File: src/rtl/riscv_ctrl_pkg.sv
// Shared types and encodings for the multicycle RV32I control FSM.
package riscv_ctrl_pkg;

    localparam int unsigned INSTRET_W = 32;

    typedef enum logic [3:0] {
        S_FETCH,
        S_DECODE,
        S_MEMADR,
        S_MEMREAD,
        S_MEMWB,
        S_MEMWRITE,
        S_EXECR,
        S_EXECI,
        S_LUI,
        S_ALUWB,
        S_BRANCH,
        S_JAL,
        S_JALR,
        S_LINKWB,
        S_ILLEGAL
    } state_t;

    localparam logic [6:0] OP_LOAD   = 7'b0000011;
    localparam logic [6:0] OP_STORE  = 7'b0100011;
    localparam logic [6:0] OP_RTYPE  = 7'b0110011;
    localparam logic [6:0] OP_ITYPE  = 7'b0010011;
    localparam logic [6:0] OP_BRANCH = 7'b1100011;
    localparam logic [6:0] OP_JAL    = 7'b1101111;
    localparam logic [6:0] OP_JALR   = 7'b1100111;
    localparam logic [6:0] OP_LUI    = 7'b0110111;
    localparam logic [6:0] OP_AUIPC  = 7'b0010111;

    localparam logic [1:0] SRCA_PC    = 2'b00;
    localparam logic [1:0] SRCA_OLDPC = 2'b01;
    localparam logic [1:0] SRCA_REG   = 2'b10;
    localparam logic [1:0] SRCA_ZERO  = 2'b11;

    localparam logic [1:0] SRCB_REG  = 2'b00;
    localparam logic [1:0] SRCB_IMM  = 2'b01;
    localparam logic [1:0] SRCB_FOUR = 2'b10;

    localparam logic [1:0] ALUOP_ADD = 2'b00;
    localparam logic [1:0] ALUOP_BR  = 2'b01;
    localparam logic [1:0] ALUOP_R   = 2'b10;
    localparam logic [1:0] ALUOP_I   = 2'b11;

    localparam logic [1:0] RES_ALUOUT = 2'b00;
    localparam logic [1:0] RES_DATA   = 2'b01;
    localparam logic [1:0] RES_DIRECT = 2'b10;

endpackage

File: src/rtl/branch_resolve.sv
// Branch condition evaluation from funct3 and the ALU compare flags.
module branch_resolve (
    input  logic [2:0] funct3,
    input  logic       zero,
    input  logic       lt,
    output logic       taken
);

    always_comb begin
        taken = 1'b0;
        case (funct3)
            3'b000:         taken = zero;
            3'b001:         taken = !zero;
            3'b100, 3'b110: taken = lt;
            3'b101, 3'b111: taken = !lt;
            default:        taken = 1'b0;
        endcase
    end

endmodule

File: src/rtl/multicycle_ctrl.sv
// Control FSM for the multicycle RV32I datapath, with retired-instruction counter.
module multicycle_ctrl
    import riscv_ctrl_pkg::*;
(
    input  logic                 clk,
    input  logic                 reset,
    input  logic [6:0]           opcode,
    input  logic [2:0]           funct3,
    input  logic                 zero,
    input  logic                 lt,
    input  logic                 mem_ready,
    output logic                 mem_req,
    output logic                 mem_write,
    output logic                 adr_src,
    output logic                 ir_write,
    output logic                 pc_write,
    output logic                 reg_write,
    output logic [1:0]           alu_src_a,
    output logic [1:0]           alu_src_b,
    output logic [1:0]           alu_op,
    output logic [1:0]           result_src,
    output logic                 illegal,
    output logic [INSTRET_W-1:0] instret
);

    state_t state;
    state_t next_state;
    logic   taken;

    branch_resolve u_branch_resolve (
        .funct3 (funct3),
        .zero   (zero),
        .lt     (lt),
        .taken  (taken)
    );

    always_ff @(posedge clk or posedge reset) begin
        if (reset) state <= S_FETCH;
        else       state <= next_state;
    end

    // An instruction retires when control returns to FETCH.
    always_ff @(posedge clk or posedge reset) begin
        if (reset)
            instret <= '0;
        else if (state != S_FETCH && next_state == S_FETCH)
            instret <= instret + INSTRET_W'(1);
    end

    always_ff @(posedge clk or posedge reset) begin
        if (reset)                       illegal <= 1'b0;
        else if (next_state == S_ILLEGAL) illegal <= 1'b1;
    end

    always_comb begin
        next_state = state;
        mem_req    = 1'b0;
        mem_write  = 1'b0;
        adr_src    = 1'b0;
        ir_write   = 1'b0;
        pc_write   = 1'b0;
        reg_write  = 1'b0;
        alu_src_a  = SRCA_PC;
        alu_src_b  = SRCB_REG;
        alu_op     = ALUOP_ADD;
        result_src = RES_ALUOUT;

        case (state)
            S_FETCH: begin
                mem_req    = 1'b1;
                alu_src_b  = SRCB_FOUR;
                result_src = RES_DIRECT;
                if (mem_ready) begin
                    ir_write   = 1'b1;
                    pc_write   = 1'b1;
                    next_state = S_DECODE;
                end
            end
            S_DECODE: begin
                alu_src_a = SRCA_OLDPC;
                alu_src_b = SRCB_IMM;
                case (opcode)
                    OP_LOAD, OP_STORE: next_state = S_MEMADR;
                    OP_RTYPE:          next_state = S_EXECR;
                    OP_ITYPE:          next_state = S_EXECI;
                    OP_BRANCH:         next_state = (funct3[2:1] == 2'b01) ? S_ILLEGAL : S_BRANCH;
                    OP_JAL:            next_state = S_JAL;
                    OP_JALR:           next_state = S_JALR;
                    OP_LUI:            next_state = S_LUI;
                    OP_AUIPC:          next_state = S_ALUWB;
                    default:           next_state = S_ILLEGAL;
                endcase
            end
            S_MEMADR: begin
                alu_src_a  = SRCA_REG;
                alu_src_b  = SRCB_IMM;
                next_state = (opcode == OP_LOAD) ? S_MEMREAD : S_MEMWRITE;
            end
            S_MEMREAD: begin
                mem_req = 1'b1;
                adr_src = 1'b1;
                if (mem_ready) next_state = S_MEMWB;
            end
            S_MEMWB: begin
                result_src = RES_DATA;
                reg_write  = 1'b1;
                next_state = S_FETCH;
            end
            S_MEMWRITE: begin
                mem_req   = 1'b1;
                mem_write = 1'b1;
                adr_src   = 1'b1;
                if (mem_ready) next_state = S_FETCH;
            end
            S_EXECR: begin
                alu_src_a  = SRCA_REG;
                alu_op     = ALUOP_R;
                next_state = S_ALUWB;
            end
            S_EXECI: begin
                alu_src_a  = SRCA_REG;
                alu_src_b  = SRCB_IMM;
                alu_op     = ALUOP_I;
                next_state = S_ALUWB;
            end
            S_LUI: begin
                alu_src_a  = SRCA_ZERO;
                alu_src_b  = SRCB_IMM;
                next_state = S_ALUWB;
            end
            S_ALUWB: begin
                reg_write  = 1'b1;
                next_state = S_FETCH;
            end
            S_BRANCH: begin
                alu_src_a  = SRCA_REG;
                alu_op     = ALUOP_BR;
                pc_write   = taken;
                next_state = S_FETCH;
            end
            S_JAL: begin
                pc_write   = 1'b1;
                next_state = S_LINKWB;
            end
            S_JALR: begin
                alu_src_a  = SRCA_REG;
                alu_src_b  = SRCB_IMM;
                result_src = RES_DIRECT;
                pc_write   = 1'b1;
                next_state = S_LINKWB;
            end
            S_LINKWB: begin
                alu_src_a  = SRCA_OLDPC;
                alu_src_b  = SRCB_FOUR;
                result_src = RES_DIRECT;
                reg_write  = 1'b1;
                next_state = S_FETCH;
            end
            S_ILLEGAL: next_state = S_ILLEGAL;
            default:   next_state = S_ILLEGAL;
        endcase

        // No strobe may escape while reset is held, even mid-stall.
        if (reset) begin
            mem_req   = 1'b0;
            mem_write = 1'b0;
            ir_write  = 1'b0;
            pc_write  = 1'b0;
            reg_write = 1'b0;
        end
    end

endmodule

File: config.mk
export PLATFORM = asap7
export DESIGN_NAME = multicycle_ctrl
export DESIGN_NICKNAME = d
export VERILOG_FILES = /design/src/rtl/riscv_ctrl_pkg.sv /design/src/rtl/branch_resolve.sv /design/src/rtl/multicycle_ctrl.sv
export SDC_FILE = /design/constraint.sdc
export NUM_CORES = 1
export LEC_CHECK = 0
export ABC_AREA = 1
export BUFFER_PORTS_ARGS = -buffer_cell BUFx4_ASAP7_75t_R
export CORE_MARGIN = 1
export CORE_UTILIZATION = 25
export CORNER = TC
export DETAILED_ROUTE_END_ITERATION = 12
export GPL_TIMING_DRIVEN = 0
export PLACE_DENSITY_LB_ADDON = 0.25
export SYNTH_ARGS = -nofsm -noshare
export SYNTH_HDL_FRONTEND = slang
export SYNTH_SLANG_ARGS = --single-unit
File: constraint.sdc
# times in ps, capacitances in fF
create_clock -name clk -period 330 [get_ports clk]
set_input_delay 0 -clock clk [delete_from_list [all_inputs] [get_ports clk]]
set_output_delay 0 -clock clk [all_outputs]
set_load 2 [all_outputs]
# After elaboration in Yosys (flattened, before gate mapping)

Cells that the tools add are included.

Latch bits: 0
ROM bits: 0
Memories kept: 0
Memory bits (writable): 0
Word-level logic and storage cells: 78
Register bits after elaboration: 37

Equality and inequality tests: 29
Divide/modulo/power cells: 0
Shift operators: 0
Order comparisons: 0
Mux-type cells: 24
$mul: 0
$add $sub $neg: 1
Bitwise logic cells: 0
Reductions and logical operators: 21

Operator list:

| kind                  | number |
|---|---|
| $pmux 4 s8            | 2 |
| $add 32x1->32 const B | 1 |
| $eq 4x4->1 const B    | 7 |
| $eq 7x6->1 const B    | 3 |
| $eq 7x7->1 const B    | 3 |
| $eq 4x3->1 const B    | 4 |
| $eq 7x5->1 const B    | 2 |
| $reduce_or 2->1       | 7 |
| $eq 3x3->1 const B    | 4 |
| $mux 4                | 3 |
| $pmux 2 s3            | 2 |
| $reduce_or 3->1       | 4 |
| $mux 1                | 11 |
| $reduce_or 5->1       | 2 |
| $eq 4x2->1 const B    | 2 |
| $logic_not 4->1       | 2 |
| $pmux 2 s2            | 2 |
| $eq 7x2->1 const B    | 1 |
| $mux 3                | 2 |
| $eq 4x1->1 const B    | 1 |
| $pmux 1 s4            | 1 |
| $reduce_bool 4->1     | 1 |
| $reduce_or 4->1       | 1 |
| $eq 3x1->1 const B    | 1 |
| 5 further kinds       | 6 |

# Depth between registers and ports, before layout

Gate-level depths: netlist (run 1).

Depth after elaboration: 6
Mapped depth: 13
Depth with buffers taken out: 11

# Hierarchy

From an unflattened synthesis (run 1), not the netlist that was laid out.

Cells, all modules: 393
Area, all modules: 51.613 um^2

Modules (own cells, without submodules):

| module          | instances | cells each | area each (um^2) |
|---|---|---|---|
| multicycle_ctrl | 1         | 387        | 50.768 |
| branch_resolve  | 1         | 6          | 0.846 |

# Worst setup path after synthesis (run 1)

Ideal clock, no wire load.

Path type: reg2reg
From: register state[0]
To: register instret[18]
Path buffers: 1
Data required time: 307.0 ps
Period minus slack after synthesis: 327.8 ps
Cell stages (with the launch flop): 10
Library setup time: 23.0 ps
Slack: 2.2 ps
Arrival: 304.8 ps
Cells stage by stage: DFFASRHQNx1 > NAND2x2 > NOR2x2 > NAND2x1 > AND3x1 > NAND3x2 > NOR2x2 > NAND2x2 > BUFx12f > OAI21x1

Longest elaborated chain between the ends: 5

RTL lines:

| item                                              | RTL line              | RTL |
|---|---|---|
| start: declaration                                | multicycle_ctrl.sv:26 | `state_t state;` |
| start signal: assignment                          | multicycle_ctrl.sv:39 | `else state <= next_state;` |
| $eq 4x4->1 or $eq 4x3->1 (tied branches)          | multicycle_ctrl.sv:68 | `case (state)` |
| $reduce_or 4->1 (no line) (tied with other cells) | -                     |  |
| $pmux 4 s8                                        | multicycle_ctrl.sv:68 |  |
| $logic_not 4->1                                   | multicycle_ctrl.sv:46 | `else if (state != S_FETCH && next_state == S_FETCH)` |
| $logic_and 1x1->1 (*)                             | multicycle_ctrl.sv:46 |  |
| end signal: assignment                            | multicycle_ctrl.sv:47 | `instret <= instret + INSTRET_W'(1);` |
| end: declaration                                  | multicycle_ctrl.sv:23 | `output logic [INSTRET_W-1:0] instret` |

Mark *: on every way between the ends. The rest lies on a longest branch, timed or not.
A chain may end at the register's enable or synchronous reset.

# Worst setup path after layout (run 1)

From: register state[1]
To: register instret[5]

Same word-level chain as after synthesis.

==> results of run 1 <==
[kinds of logic after synthesis]
| group | synth area share, % |
|---|---|
| and+or+nand+nor | 30.67 |
| AOI/OAI and AO/OA | 24.29 |
| buffers and inverters | 11.44 |
| DFF | 27.53 |
| xor gates and xnor gates | 5.980 |
| other | 0.08584 |
[where the power goes]
group	internal [mW]	switching (mW)	leakage, nW
sequential	0.106	0.0112	5.43
clock	0.0406	0.0442	0.904
combinational	0.402	0.475	55.5
total	0.549	0.530	61.9
[final cells by class]
cell class | instances | area, um^2
tie | 37 | 1.618
tap | 104 | 3.033
inverter | 67 | 3.339
fill | 995 | 133.0
multi-input combinational | 276 | 31.54
timing repair buffer | 92 | 9.506
buffer | 12 | 2.624
clock buffer | 7 | 0.7582
sequential | 37 | 14.03
[flip-flops by register name, summed over array words and instances, names as in the netlist]
name     count
instret     32
state        4
illegal      1
[placed cells by master, fill, tap and decap left out, types with 11 or more instances in the layout]
| cell | Yosys | routed |
|---|---|---|
| OAI21x1 | 83 | 83 |
| BUFx4 | 0 | 67 |
| INVx1 | 50 | 49 |
| NAND2x1 | 46 | 44 |
| NOR2x1 | 43 | 42 |
| DFFASRHQNx1 | 37 | 37 |
| TIEHIx1 | 1 | 37 |
| BUFx3 | 3 | 23 |
| XOR2x2 | 18 | 18 |
| AND2x2 | 14 | 13 |
| INVx2 | 11 | 12 |
| NAND2x2 | 10 | 12 |
| AO21x1 | 11 | 11 |
[worst reg2reg max path: stages (launching register included)]
cell and delay, ps:
DFFASRHQNx1 62, BUFx12 33, NAND2x2 28, INVx4 14, NAND2x2 13, AND2x4 24
NAND2x2 16, INVx3 12, NAND3x2 13, AOI21x1 23, NAND2x2 16, BUFx3 23
BUFx12f 21, OAI21x1 15
[path summary, 6_finish.rpt]
check	to	depth (start not counted)	from	slack, ps
max	instret[5]	13	state[1]	1
min	state[2]	4	reset	4
max reg2reg	instret[5]	13	state[1]	1
min reg2reg	instret[31]	3	instret[31]	71
max in group asynchronous	instret[19]	5	reset	254
min in group clk	state[0]	6	mem_ready	11
[what timing repair did]
action | CTS | global route
pin swaps | 1 | 11
endpoints found under the hold margin | 13 | 0
gates cloned | 0 | 2
endpoints found under the setup margin | 32 | 33
setup buffers | 7 | 19
resized for setup | 10 | 9
hold buffers | 2 | 0
[stage by stage]
step           instances  utilization [%]  setup slack [ps]  hold WS [ps]  area [um^2]
2_1_floorplan        429                -             2.228         7.999        52.53
3_3_place_gp         594            30.99            -29.52         56.97        61.79
3_5_place_dp         595            31.16            -29.67         33.62        62.13
4_1_cts              611            32.11            0.7229         4.455        64.04
5_1_grt              632            33.32            -9.722         6.751        66.44
6_report             632            33.32             1.111         4.375        66.44
[metal layers]
metal / vias up / routed length, um / global-route usage (%)
M2: 2027 / 426 / 11.13
M3: 135 / 526 / 9.901
M6: 0 / 0 / 0
M7: - / 0 / 0
M4: 44 / 73 / 1.607
M1: 1468 / - / -
M5: 0 / 40 / 1.499
==> impl_metrics.yaml, run 1 <==
setup_path:
  critPathArrivalTime_ps: 367
  crit_type: "register to register"
  cp.required_ps: 368
  slowest_stage: "DFFASRHQNx1"
  max_stage_delay_ps: 62
  cp-end-kind: "register"
  start_kind: "register"
  cp_top_family: "simple AND/OR/NAND/NOR gates"
  crit_buf_inv: 5
  path_max_fanout: 10
  path_common_cell: "NAND2x2"
  cp_cell_sequence: "BUFx12, NAND2x2, INVx4, NAND2x2, AND2x4, NAND2x2, INVx3, NAND3x2, AOI21x1, NAND2x2, BUFx3, BUFx12f, OAI21x1"
detailed_routing:
  drt_iter0_markers: 52
  antenna_left: 0
  via_per_inst: 5.813
  wl_um: 1067
  drcViolationCount: 0
  first_pass_iters: 2
  avgRoutedWirePerCell_um: 1.688
  vias: 3674
global_routing:
  grt_pass1_vias: 3526
  track_usage_pct: 4.967
  grt_start_max_net_pins: 25
  grt_overflow_total: 0
  grt_pass1_wl_um: 1704
finish:
  diodes: 0
  fin_nets: 543
  drive_above_1_share_pct: 36.93
  syn_to_final_growth_pct: 30.39
synth:
  syn_inst: 393
  ys_warn_count: 1
  synth_most_common_cell: "OAI21x1"
  synth_top_area_share_pct: 27.53
  yosysUniqueCellTypes: 34
  synth_common_cells: "OAI21x1, INVx1, NAND2x1"
  syn_area_per_cell_um2: 0.1297
  async_flop_share_pct: 100.0
  ys_dominant_reg_cell: "DFFASRHQNx1"
  synth_top_area_cell: "DFFASRHQNx1"
  synth_area_leaders: "DFFASRHQNx1, OAI21x1, NAND2x1"
  netlist_area_um2: 50.96
  yosysSeqAreaShare_pct: 27.53
  synth_seq_cells: 37
floorplan:
  placementRows: 52
  dieArea_um2: 264.9
  start_util_pct: 25.56
  die_x_um: 16.28
  chipHeight_um: 16.28
  core_um2: 199.4
  ios: 62
sta:
  rsz0062_at_grt: "yes"
  timing.fmax_mhz: 3041
  post-route-min-period_ps: 328.9
  min_period_over_period_pct: 99.66
  setup_viol: 0
  max_slew.worst_pin.slew_ps: 86.11
  slew_viol_final: 0
  fin_tns_setup_ps: 0
  hold_violations: 0
  max_slew_margin_pct: 73.09
  fin_skew_ps: 3.882
clocking:
  clk_pin_slew_ps: 21
  clkSinkCount: 37
  cts_tree: "built"
  clock_path_buffers: 2
  cts_buffers: 5
  root_buffer: "BUFx4"
  worstSkewPairLatency_ps: 57
  htreeDepth: 2
place:
  hpwl_um: 849.7
  io_buffers: 61
  gp_congestion: 0.5391
power:
  p_leak_nw: 61.89
  power_mw: 1.079
  power.density_nw_per_um2: 16240
  irDropWorstVdd_v: 0.003960
job:
  max_cap_violations: 0
status:
  outcome: "finished clean"
min_path:
  hold_class: "input port to asynchronous set/reset pin"
No activity file was read; power rests on OpenSTA's default activity.
==> inputs of run 2 (changes only) <==
- CELL_PAD_IN_SITES_DETAIL_PLACEMENT: default -> 1
- CELL_PAD_IN_SITES_GLOBAL_PLACEMENT: default -> 1
- SKIP_CTS_REPAIR_TIMING: default -> 1
==> impl_metrics.yaml, run 2 (synthesis gave the netlist of run 1 again) <==
clocking:
  htreeDepth: 2
  cts_buffers: 5
  clock_path_buffers: 2
  clkSinkCount: 37
  clk_pin_slew_ps: 23
  worstSkewPairLatency_ps: 57
  root_buffer: "BUFx4"
  cts_tree: "built"
place:
  io_buffers: 61
  post_dp_cell_area_um2: 62.07
  gp_congestion: 0.5331
  hpwl_um: 897.7
  dpl.cell_count: 595
sta:
  timing.fmax_mhz: 2984
  hold_violations: 0
  setup_viol: 26
  max_slew.worst_pin.slew_ps: 105.7
  min_period_over_period_pct: 101.5
  fin_ws_ps: -5.073
  max_slew_margin_pct: 66.98
  post-route-min-period_ps: 335.1
  slew_viol_final: 0
  fin_skew_ps: 3.474
  rsz0062_at_grt: "yes"
setup_path:
  start_kind: "register"
  critPathArrivalTime_ps: 375
  cp.required_ps: 370
  r2r_cells: 11
  cp-end-kind: "register"
  path_max_fanout: 10
  crit_type: "register to register"
status:
  violations: "setup timing"
  outcome: "finished, violations left"
floorplan:
  chipHeight_um: 16.28
  placementRows: 52
  core_um2: 199.4
  start_util_pct: 25.56
  dieArea_um2: 264.9
  die_x_um: 16.28
  ios: 62
finish:
  diodes: 0
  fin_nets: 551
  top_regs: "instret x32, state x4, illegal x1"
  drive_above_1_share_pct: 37.99
  design_area_um2: 66.95
  regMostFlops: "instret"
  largest_reg_flops: 32
  fin_cells: 641
  fill_cells: 1143
  final_common_cell: "OAI21x1"
  syn_to_final_growth_pct: 31.39
  mostFrequentLayoutCells: "OAI21x1, BUFx4, INVx1, NAND2x1, NOR2x1"
global_routing:
  grt_start_max_net_pins: 21
  grt_pass1_vias: 3527
  grt_pass1_wl_um: 1768
  grt_overflow_total: 0
  track_usage_pct: 5.204
power:
  clkPwrFrac_pct: 8.4
  p_leak_nw: 62.42
  comb_power_share_pct: 80.5
  power_mw: 1.101
  swShare_pct: 49.22
  power_switching_mw: 0.5420
  sequentialPowerShare_pct: 11.1
  power.density_nw_per_um2: 16450
  irDropWorstVdd_v: 0.004630
  intPower_mw: 0.5591
detailed_routing:
  drcViolationCount: 0
  drt-m2-wl_um: 463
  via_per_inst: 5.651
  antenna_left: 0
  wl_um: 1133
  wl_m3_um: 581
  avgRoutedWirePerCell_um: 1.768
  first_pass_iters: 4
  wl_m4_um: 51
  drt_iter0_markers: 47
  vias: 3622
min_path:
  min_path_cells: 6
  hold_class: "input port to register"
job:
  max_cap_violations: 0
-- run 2: cell count changes in the layout (fill, tap and decap cells not counted), sizes merged --
| cell | before | now |
|---|---|---|
| BUF | 111 | 118 |
| INV | 67 | 69 |
-- run 2: power by group through the flow --
stage / Sequential (mW) / Clock [mW] / Combinational, mW
after CTS: 0.125 / 0.0955 / 0.726
final: 0.122 / 0.0925 / 0.887
after detailed placement: 0.128 / 0 / 0.725
after floorplan: 0.126 / 0 / 0.598
after global routing: 0.123 / 0.0992 / 0.928
after global placement: 0.128 / 0 / 0.722
-- run 2: path summary, 6_finish.rpt --
check | from | to | slack [ps]
setup / recovery | state[0] | instret[19] | -5
hold / removal | mem_ready | state[0] | 9
setup reg to reg | state[0] | instret[19] | -5
hold reg to reg | instret[31] | instret[31] | 71
max in group asynchronous | reset | instret[20] | 252
min in group asynchronous | reset | instret[2] | 10
-- run 2: through the flow --
stage | TNS (ps) | hold slack [ps] | utilization, % | worst slack [ps]
6_report | -79.66 | 8.858 | 33.58 | -5.073
5_1_grt | -443.1 | 10.28 | 33.58 | -17.35
4_1_cts | -902.7 | -25.32 | 31.56 | -31.31
3_5_place_dp | -930.2 | 40.00 | 31.13 | -32.90
3_3_place_gp | -931.2 | 56.98 | 30.99 | -31.27
2_1_floorplan | 0 | 7.999 | - | 2.228
-- run 2: layout make-up --
| cell class | instances | area, um^2 | area share, % |
|---|---|---|---|
| buffer | 12 | 2.654 | 3.963 |
| clock buffer | 6 | 0.7144 | 1.067 |
| clock inverter | 2 | 0.1458 | 0.2178 |
| inverter | 67 | 3.353 | 5.009 |
| multi-input combinational | 276 | 31.42 | 46.93 |
| sequential | 37 | 14.03 | 20.95 |
| tap | 104 | 3.033 | 4.530 |
| tie | 37 | 1.618 | 2.417 |
| timing repair buffer | 100 | 9.987 | 14.92 |
-- run 2: per-layer routing --
layer | global-route usage, % | vias up | share of wire, %
M4 | 1.354 | 42 | 4.5
M1 | - | 1485 | -
M2 | 11.46 | 1988 | 41
M5 | 1.437 | 0 | 3.3
M3 | 10.88 | 107 | 51
M7 | 0 | - | 0
M6 | 0 | 0 | 0
-- run 2: worst max-delay path, stage by stage (launching register included) --
cell         delay (ps)
DFFASRHQNx1          86
NAND2x2              35
BUFx3                27
NOR2x2               14
NOR2x2               17
OAI21x1              21
NOR2x2               19
NAND3x2              14
NOR2x2               15
NAND2x2              22
BUFx12f              30
OAI21x1              15
==> inputs of run 3 (changes only) <==
- PLACE_DENSITY: default -> 0.53
- PLACE_DENSITY_LB_ADDON: 0.25 -> default
==> impl_metrics.yaml, run 3 (synthesis gave the netlist of run 1 again) <==
clocking:
  cts_tree: "built"
  clock_path_buffers: 2
  root_buffer: "BUFx4"
  clk_pin_slew_ps: 22
  clkSinkCount: 37
  htreeDepth: 2
  worstSkewPairLatency_ps: 58
  cts_buffers: 5
detailed_routing:
  avgRoutedWirePerCell_um: 1.812
  antenna_left: 0
  drcViolationCount: 0
  via_per_inst: 5.711
  wl_um: 1140
  first_pass_iters: 3
  vias: 3592
  drt_iter0_markers: 47
setup_path:
  r2r_cells: 12
  start_kind: "register"
  crit_type: "register to register"
  path_max_fanout: 10
  cp-end-kind: "register"
  reg2reg_slack_ps: -3
  timing.rr.start: "state[1]"
  critPathArrivalTime_ps: 372
  r2r-end: "instret[24]"
  cp.required_ps: 370
finish:
  regMostFlops: "instret"
  drive_above_1_share_pct: 36.76
  diodes: 0
  largest_reg_flops: 32
  final_common_cell: "OAI21x1"
  mostFrequentLayoutCells: "OAI21x1, BUFx4, INVx1, NAND2x1, NOR2x1"
  syn_to_final_growth_pct: 29.39
  fin_nets: 539
  top_regs: "instret x32, state x4, illegal x1"
sta:
  rsz0062_at_grt: "yes"
  timing.fmax_mhz: 3007
  max_slew.worst_pin.slew_ps: 73.11
  fin_skew_ps: 3.666
  max_slew_margin_pct: 77.15
  fin_ws_ps: -2.547
  post-route-min-period_ps: 332.5
  setup_viol: 21
  hold_violations: 0
  min_period_over_period_pct: 100.8
  whs_ps: 0.4991
  fin_tns_setup_ps: -25.43
  slew_viol_final: 0
global_routing:
  grt_start_max_net_pins: 28
  grt_overflow_total: 0
  grt_pass1_wl_um: 1780
  track_usage_pct: 5.247
  grt_pass1_vias: 3563
power:
  intPower_mw: 0.5315
  power_switching_mw: 0.5343
  swShare_pct: 50.13
  power.density_nw_per_um2: 16170
  clkPwrFrac_pct: 9.6
  sequentialPowerShare_pct: 11.1
  comb_power_share_pct: 79.3
  irDropWorstVdd_v: 0.005456
  power_mw: 1.066
  p_leak_nw: 60.56
min_path:
  hold_class: "input port to asynchronous set/reset pin"
place:
  gp_congestion: 0.5338
  hpwl_um: 894.9
  io_buffers: 61
status:
  violations: "setup timing"
  outcome: "finished, violations left"
floorplan:
  start_util_pct: 25.56
  core_um2: 199.4
  ios: 62
  dieArea_um2: 264.9
  chipHeight_um: 16.28
  placementRows: 52
  die_x_um: 16.28
job:
  max_cap_violations: 0
==> run 3: layer usage <==
layer,vias up,wire (um),track usage (%),share of wire [%]
M5,0,33,1.313,2.9
M7,-,0,0,0
M2,1995,480,11.91,42
M6,0,0,0,0
M4,43,49,1.548,4.3
M1,1461,-,-,-
M3,93,577,10.64,51
==> run 3: worst max path at each step <==
stage / startpoint / to / slack [ps] / cells after the start
global placement: state[0] / instret[24] / -32 / 9
global route: state[1] / instret[2] / -17 / 12
finish: state[1] / instret[24] / -3 / 12
detailed placement: state[0] / instret[19] / -32 / 9
floorplan: state[0] / instret[18] / 2 / 9
CTS: state[0] / instret[4] / -31 / 9
==> run 3: power groups by stage <==
stage               clock network [mW]  registers, mW  logic [mW]
floorplan                            0          0.126       0.598
global placement                     0          0.128       0.725
detailed placement                   0          0.128       0.727
CTS                              0.107          0.125       0.728
global route                     0.110          0.119       0.886
finish                           0.102          0.118       0.845
==> run 3: final cells by class <==
cell class              instances  area (um^2)
multi-input cells             276        31.43
plain buffers                  12        2.654
fillers                      1151        133.5
tie cells                      37        1.618
inverters                      67        3.339
well taps                     104        3.033
repair buffers                 88        8.835
flip-flops and latches         37        14.03
clock buffers                   8       0.9914
==> run 3: through the flow <==
| stage | cells | setup WS (ps) | area [um^2] | util [%] |
|---|---|---|---|---|
| global route | 629 | -16.50 | 65.93 | 33.07 |
| global placement | 594 | -32.02 | 61.79 | 30.99 |
| finish | 629 | -2.547 | 65.93 | 33.07 |
| floorplan | 429 | 2.228 | 52.53 | - |
| detailed placement | 595 | -32.29 | 62.13 | 31.16 |
| CTS | 603 | -31.02 | 63.12 | 31.65 |
==> run 3: critical path: stages, from the launching register on <==
cell         delay, ps
DFFASRHQNx1         64
BUFx12              33
NAND2x2             27
INVx4               13
NAND2x2             13
AND2x4              25
NAND2x2             16
INVx3               12
NAND3x2             13
AOI21x1             23
NAND2x2             26
BUFx12f             29
OAI21x1             14
